$ cat config.mk
export PLATFORM = asap7
export DESIGN_NAME = i2s_tx
export DESIGN_NICKNAME = d
export VERILOG_FILES = /design/src/rtl/i2s_tx.sv
export SDC_FILE = /design/constraint.sdc
export NUM_CORES = 1
export LEC_CHECK = 0
export BUFFER_PORTS_ARGS = -buffer_cell BUFx2_ASAP7_75t_R
export CORE_MARGIN = 1
export CORE_UTILIZATION = 50
export CORNER = BC
export CTS_CLUSTER_SIZE = 12
export DETAILED_ROUTE_END_ITERATION = 12
export PLACE_DENSITY = 0.71
export SYNTH_ARGS = -nofsm -noshare
export SYNTH_HDL_FRONTEND = slang
export SYNTH_SLANG_ARGS = --single-unit
$ cat constraint.sdc
# times in ps, capacitances in fF
create_clock -name clk_in -period 460 [get_ports clk_in]
set_clock_uncertainty 20 [all_clocks]
set_input_delay 92 -clock clk_in [delete_from_list [all_inputs] [get_ports clk_in]]
set_output_delay 92 -clock clk_in [all_outputs]
set_load 10 [all_outputs]
$ cat src/rtl/i2s_tx.sv
// Stereo I2S transmitter: serializes buffered left/right sample pairs onto sdata/lrck,
// using bclk falling edges (detected on clk_in) as the bit strobe.
module i2s_tx #(
    parameter int DW = 32
) (
    input  logic          clk_in,
    input  logic          rst_n,
    input  logic          bclk,
    input  logic          en,
    input  logic [DW-1:0] din_l,
    input  logic [DW-1:0] din_r,
    input  logic          din_valid,
    output logic          din_ready,
    output logic          lrck,
    output logic          sdata,
    output logic          underrun
);
    localparam int FW = 2 * DW;
    localparam int CW = $clog2(FW);

    typedef struct packed {
        logic [DW-1:0] l;
        logic [DW-1:0] r;
    } pair_t;

    logic          bclk_q;
    logic          fall;
    logic [CW-1:0] cnt;
    logic [CW-1:0] cnt_nx;
    logic [FW-1:0] sr;
    pair_t         hold_q;
    logic          buf_full;
    logic          accept;
    logic          load;

    assign fall      = bclk_q & ~bclk;
    assign cnt_nx    = cnt + CW'(1);
    // The frame is loaded when the count steps onto 1, giving the one-bit delay after lrck.
    assign load      = en & fall & (cnt_nx == CW'(1));
    assign din_ready = ~buf_full;
    assign accept    = din_valid & ~buf_full;
    assign sdata     = sr[FW-1];

    always_ff @(posedge clk_in or negedge rst_n) begin
        if (!rst_n) bclk_q <= 1'b0;
        else        bclk_q <= bclk;
    end

    always_ff @(posedge clk_in or negedge rst_n) begin
        if (!rst_n) begin
            cnt      <= '0;
            sr       <= '0;
            lrck     <= 1'b0;
            underrun <= 1'b0;
        end else begin
            underrun <= load & ~buf_full;
            if (!en) begin
                cnt  <= '0;
                sr   <= '0;
                lrck <= 1'b0;
            end else if (fall) begin
                cnt  <= cnt_nx;
                lrck <= cnt_nx[CW-1];
                if (cnt_nx == CW'(1)) sr <= buf_full ? FW'(hold_q) : '0;
                else                  sr <= {sr[FW-2:0], 1'b0};
            end
        end
    end

    // A pair accepted in the same cycle as a load is kept for the following frame.
    always_ff @(posedge clk_in or negedge rst_n) begin
        if (!rst_n) begin
            buf_full <= 1'b0;
            hold_q   <= '0;
        end else begin
            buf_full <= (buf_full & ~load) | accept;
            if (accept) hold_q <= '{l: din_l, r: din_r};
        end
    end

endmodule

=== After elaboration in Yosys (flattened, before gate mapping) ===
Cells that the tools add are included.

* Logic and storage cells: 29
* Flip-flop bits (word level): 138
* Output and inout port bits: 4

* Mux-type cells: 8
* Eq/ne operators: 2
* Bitwise logic cells: 10
* Add/sub/neg operators: 1

{| class="wikitable"
|+ Operator list
! operator !! number
|-
| $mux W64 || 4
|-
| $mux W6 || 2
|-
| $add A6 B1 Y6 const B || 1
|-
| $and A1 B1 Y1 || 6
|-
| $eq A6 B1 Y1 const B || 1
|-
| $not A1 Y1 || 3
|-
| $mux W1 || 2
|-
| $ne A2 B1 Y1 const B || 1
|-
| $or A1 B1 Y1 || 1
|}

=== Longest topological paths before layout ===
Gate-level depths: netlist of run 1.

* Word-level depth: 7
* Depth in mapped cells: 6
* Mapped depth without buffers: 4

=== Worst setup path after synthesis of run 1 ===
No wires, ideal clock.

* Kind: input to register
* Start: in en
* End: reg sr[58]
* Buffers on the path: 3
* Path slack: 222.4 ps
* Stages on the path: 6
* Arrival time: 202.3 ps
* Required time: 424.7 ps
* Cells stage by stage: BUFx2 -> NAND2x1 -> BUFx3 -> BUFx2 -> OR4x1 -> NAND3x1

* Word-level cells in the longest chain between the ends: 1
* Elaborated cells between the ends (all ways): 2
* Classes of those cells: 1 x eq/ne; 1 x mux

{| class="wikitable"
|+ RTL lines
! what !! RTL line !! text
|-
| from (decl) || 9 || <nowiki>input logic en,</nowiki>
|-
| $ne A2 B1 Y1 (no source line) / $mux W64 (equally long branches) || n/a ||
|-
| to (signal assigned) || 64 || <nowiki>if (cnt_nx == CW'(1)) sr <= buf_full ? FW'(hold_q) : '0;</nowiki>
|-
| to (signal assigned) || 65 || <nowiki>else sr <= {sr[FW-2:0], 1'b0};</nowiki>
|-
| to (decl) || 30 || <nowiki>logic [FW-1:0] sr;</nowiki>
|}

Parallel ways exist; a longest one is shown, timed or not.
A chain may end at the register's enable or synchronous reset.

=== Final worst setup path of run 1 ===
* Start: reg buf_full
* End: out din_ready

* Word-level cells in the longest chain between the ends: 1

{| class="wikitable"
|+ RTL lines
! what !! RTL line !! text
|-
| from (decl) || 32 || <nowiki>logic buf_full;</nowiki>
|-
| from (signal assigned) || 76 || <nowiki>buf_full <= (buf_full & ~load) | accept;</nowiki>
|-
| $not A1 Y1 || 40 || <nowiki>assign din_ready = ~buf_full;</nowiki>
|-
| to (decl) || 13 || <nowiki>output logic din_ready,</nowiki>
|}

Every way passes these cells.

==> metrics.csv, run 1 <==
metric,value,unit
status,"complete, no violations",
fin_tns_setup,0,ps
wl_m3,896,microns
syn_area,99.9,sq um
areaGrowthSynthToFinish,15.3,%
ys_seq_area_share,52.0,%
fin_cells,910,
cts_sinks,137,
min_period,298,ps
ys.flop_type,DFFASRHQNx1,
vdd_ir_drop_max,0.00323,V
ys_top_cells_by_area,"DFFASRHQNx1 52%, OR3x1 11%, NAND3x1 10%",
total_leakage_power,50.6,nW
required,348,ps
cts_setup_buffers,0,
viasPerCell,7.18,
postSynthAreaPerCell,0.162,sq um
startpoint_type,flip-flop,
nets,862,
cts_resized,0,
worst_slack,162,ps
synth_cell_types,22,
power.total,1.27,mW
synthArstFlopShare,100,%
synth-seq-cells,137,
cp_max_fo,35,
drtPass1Iterations,6,
pre_cts_ws,166,ps
crit_type,reg2out,
portBuffers,72,
ys_top_cells_by_count,"137 x DFFASRHQNx1, 128 x OR3x1, 67 x OR4x1",
swShare,29.3,%
pwr-share-comb,19.0,%
yosysTopAreaCellShare,52.0,%
routed.top_layer,M5,
ctsLongestPathBuffers,2,
dieArea,260,sq um
wl,1800,microns
power_frac_seq,42.3,%
arrival,186,ps
fp-row-count,52,
dp_cells,878,
cts_made_buffers,17,
drc,0,
die_h,16.1,microns
cap_violations,0,
drt_iter0_drc,188,
pwr-share-clk,38.7,%
synth_top_area_cell,DFFASRHQNx1,
wire_per_inst,1.98,microns
relSlewSlack,29.1,%
grt_pass1_vias,6206,
grt_setup_unrepaired,no,
place_area,110,sq um
wl_m2,720,microns
path_clk_slew,12,ps
whs_path_depth,1,
fin_crit_sh,64.8,%
grt_usage,8.63,%
cts-root-buf,BUFx4,
die_w,16.1,microns
final_antenna_net_count,0,
grt_max_degree,93,
cts_tree,built,
vias,6538,
start_util,50.5,%
max_freq,3350,MHz
tightest_slew,227,ps
routabilityCongestion,0.522,
power.internal,0.901,mW
finalInstanceArea,115,sq um
layout-drive-gt1-share,16.4,%
dpl.hpwl,1090,microns
power_switching,0.373,mW
cellPowerDensity,11100,nW/um^2
netlist_instances,617,
ios,73,
cts_hold_buffers,0,
grt_pass1_wl,2980,microns
grt_overflow_total,0,
crit_path_end_kind,output pin,
synth.most_common_cell,DFFASRHQNx1,
clkLatencyLatePin,62,ps
hold_viol_final,0,
m4_wirelength,141,microns
htreeDepth,4,
coreArea,198,sq um
min_path_type,in2reg,
setup_violations,0,
drv_slew,0,
rr_worst_depth,4,
ys_warn_count,1,
antenna_cells,0,
-- final cells by class --
| class | instances | area (sq um) |
|---|---|---|
| timing repair buffer | 82 | 6.31 |
| clock inverter | 3 | 0.262 |
| clock buffer | 29 | 5.25 |
| sequential | 137 | 51.9 |
| fill | 992 | 82.7 |
| inverter | 5 | 0.219 |
| multi-input combinational | 413 | 42.2 |
| tie | 137 | 5.99 |
| tap | 104 | 3.03 |
-- per-layer routing --
metal,GRT usage [%],vias to the layer above
M2,20.3,3701
M1,-,2410
M7,0,-
M6,0,0
M3,17.0,378
M5,2.43,0
M4,2.64,49
-- placed cells by master, fill, tap and decap left out --
cell type,count
INVx3,1
OR2x2,2
XOR2x2,2
AO21x1,63
DFFASRHQNx1,137
NOR2x1,64
BUFx6f,3
AND2x2,6
OR4x1,67
BUFx10,16
BUFx8,2
NAND3x1,63
AND3x1,3
BUFx12,5
INVx5,1
INVx4,1
INVx1,5
BUFx2,76
AND2x4,1
BUFx3,8
TIEHIx1,137
NAND2x2,2
OAI21x1,1
XNOR2x2,1
BUFx4,1
OA21x2,3
AND4x2,1
OR3x1,128
OR5x1,1
NAND2x1,5
-- logic make-up after synthesis --
family | after synthesis | share of synthesized area [%]
simple gates | 343 | 35.7
flops | 137 | 52.0
compound gates | 67 | 5.94
buf+inv | 66 | 5.84
xor+xnor | 3 | 0.482
other cells | 1 | 0.0438
-- path summary, 6_finish.rpt --
path	start	end	slack, ps
setup / recovery	buf_full$_DFF_PN0_	din_ready	162
hold / removal	bclk	bclk_q$_DFF_PN0_	14
setup reg to reg	cnt[0]$_DFFE_PN0P_	sr[56]$_DFFE_PN0P_	203
hold reg to reg	sr[0]$_DFFE_PN0P_	sr[0]$_DFFE_PN0P_	19
max in group asynchronous	rst_n	hold_q[56]$_DFFE_PN0P_	264
min in group asynchronous	rst_n	hold_q[52]$_DFFE_PN0P_	23
-- worst max-delay path, stage by stage, from the launching register on --
cell	delay [ps]
DFFASRHQNx1	43
BUFx3	30
BUFx2	38
-- registers in the layout, summed over array words and instances (netlist names) --
name	cells
underrun	1
sr	64
hold_q	64
buf_full	1
bclk_q	1
cnt	6
-- metrics by stage --
step | hold slack, ps | utilization [%]
after floorplan | 16.2 | -
after global placement | 17.7 | 55.4
after detailed placement | 18.0 | 55.4
after CTS | 12.7 | 58.2
after global routing | 11.0 | 58.2
final | 14.5 | 58.2
-- power by group through the flow --
stage	registers [mW]	logic, mW	clock network [mW]
finish	0.539	0.242	0.493
global route	0.544	0.254	0.511
CTS	0.539	0.241	0.497
detailed placement	0.544	0.240	0
global placement	0.545	0.237	0
floorplan	0.533	0.218	0
Power figures use the tool's default switching activity.
==> inputs of run 2 (changes only) <==
Clock period 460 ps to 305 ps, I/O delays scaled along.
==> run 2 against run 1 <==
Against the previous run: the run now ends with negative hold slack unresolved; register-to-register slack lost 160 ps; combinational power grew 62%; power grew 54%; via count grew 4.5%; clock-buffer cell count is the same; final cell count grew 8.7%; core utilization grew 3.2 points; non-clock buffer count grew 79; clock power grew 53%; critical path depth is the same; critical path type unchanged; largest cell class unchanged.
==> metrics.csv, run 2 (synthesized netlist as in run 1, its figures left out) <==
metric,value,unit,change
status,"finished, violations left",,"was complete, no violations"
violations,negative hold slack,,
path_clk_slew,11,ps,was 12 ps
cp_max_fo,69,,was 35
cts_resized,0,,unchanged
max_freq,3670,MHz,
cts_made_buffers,17,,unchanged
cts_sinks,137,,unchanged
cp_slowest_cell,DFFASRHQNx1,,unchanged
crit_path_end_kind,output pin,,unchanged
cts_tree,built,,unchanged
min_period,272,ps,
nets,941,,was 862
reg.largest.list,"hold_q (64), sr (64), cnt (6)",,unchanged
final_common_cell,BUFx2,,
final_cell_mix,"142 x BUFx2, 137 x DFFASRHQNx1, 137 x TIEHIx1, 128 x OR3x1, 67 x OR4x1",,"was 137 x DFFASRHQNx1, 137 x TIEHIx1, 128 x OR3x1, 76 x BUFx2, 67 x OR4x1"
min_path_type,in2async,,was in2reg
grt_pass1_wl,3080,microns,was 2980 microns
seq_area,51.9,sq um,unchanged
worst_slack,32.6,ps,was 162 ps
cp_cell_sequence,BUFx6f -> BUFx2,,was BUFx3 -> BUFx2
areaGrowthSynthToFinish,21.6,%,was 15.3%
grt_overflow_total,0,,unchanged
cts_setup_buffers,0,,unchanged
fin_tns_setup,0,ps,unchanged
cellPowerDensity,16100,nW/um^2,"was 11,100 nW/um^2"
dieArea,260,sq um,unchanged
multiInputGateArea,42.2,sq um,unchanged
fill_cells,945,,was 992
cts-root-buf,BUFx4,,unchanged
holdWs,-1.04,ps,was 14.5 ps
total_leakage_power,55.2,nW,was 50.6 nW
crit_buf_inv,2,,unchanged
final_antenna_net_count,0,,unchanged
tightest_slew,145,ps,was 227 ps
drv_slew,0,,unchanged
start_util,50.5,%,unchanged
grt_usage,8.85,%,was 8.63%
portBuffers,72,,unchanged
drtPass1Iterations,6,,unchanged
wl,1860,microns,was 1800 microns
grt_setup_unrepaired,no,,unchanged
die_w,16.1,microns,unchanged
vias,6829,,"was 6,538"
clkLatencyLatePin,61,ps,was 62 ps
relSlewSlack,54.6,%,was 29.1%
setup_violations,0,,unchanged
cap_violations,0,,unchanged
fp-row-count,52,,unchanged
drc,0,,unchanged
fin_crit_sh,89.3,%,
pre_cts_ws,63.0,ps,was 166 ps
crit_type,reg2out,,unchanged
wire_per_inst,1.88,microns,was 1.98 microns
viasPerCell,6.90,,was 7.18
path_delay_family,buffers and inverters,,unchanged
antenna_cells,0,,unchanged
die_h,16.1,microns,unchanged
cts_hold_buffers,69,,was 0
hold_viol_final,1,,was 0
coreArea,198,sq um,unchanged
routabilityCongestion,0.526,,was 0.522
arrival,191,ps,was 186 ps
layout-drive-gt1-share,23.8,%,was 16.4%
htreeDepth,4,,unchanged
ios,73,,unchanged
max_stage_delay,47,ps,was 43 ps
drt_iter0_drc,278,,was 188
dpl.hpwl,1140,microns,was 1090 microns
grt_max_degree,70,,was 93
required,224,ps,was 348 ps
vdd_ir_drop_max,0.00587,V,was 0.00323 V
grt_pass1_vias,6496,,"was 6,206"
startpoint_type,flip-flop,,unchanged
ctsLongestPathBuffers,2,,unchanged
-- run 2: path summary, 6_finish.rpt --
kind | from | to | slack (ps) | cells after the start
max | buf_full$_DFF_PN0_ | din_ready | 33 | 2
min | rst_n | sr[53]$_DFFE_PN0P_ | -1 | 2
max reg2reg | cnt[1]$_DFFE_PN0P_ | sr[3]$_DFFE_PN0P_ | 47 | 5
min reg2reg | sr[0]$_DFFE_PN0P_ | sr[0]$_DFFE_PN0P_ | 18 | 1
max in group asynchronous | rst_n | hold_q[35]$_DFFE_PN0P_ | 173 | 3
min in group clk_in | din_l[18] | hold_q[50]$_DFFE_PN0P_ | 3 | 3
-- run 2: final cells by class --
cell class | instances | share of cell area, %
tie cells | 137 | 4.93
clock buffers | 29 | 4.47
well taps | 104 | 2.50
inverters | 5 | 0.180
multi-input cells | 413 | 34.7
clock inverters | 3 | 0.204
flip-flops and latches | 137 | 42.7
repair buffers | 161 | 10.2
-- run 2: stage by stage --
stage               cell area, sq um  power, mW  std cells  hold WS [ps]  util, %
global route                     122       2.01        989         0.534     61.4
floorplan                        106       1.13        753          16.2        -
CTS                              122       1.96        989          1.53     61.4
detailed placement               111       1.19        888          17.9     56.0
global placement                 111       1.19        888          17.6     56.0
finish                           122       1.96        989         -1.04     61.4
-- run 2: layer usage --
| metal | vias to the layer above | track usage (%) | routed length [microns] |
|---|---|---|---|
| M4 | 46 | 2.40 | 159 |
| M1 | 2568 | - | - |
| M3 | 423 | 18.0 | 952 |
| M5 | 0 | 2.27 | 44 |
| M2 | 3792 | 20.7 | 698 |
| M7 | - | 0 | 0 |
| M6 | 0 | 0 | 0 |
-- run 2: power by group --
| part | switching (mW) | internal (mW) | total, mW |
|---|---|---|---|
| sequential | 0.107 | 0.705 | 0.811 |
| clock | 0.265 | 0.490 | 0.755 |
| combinational | 0.192 | 0.199 | 0.391 |
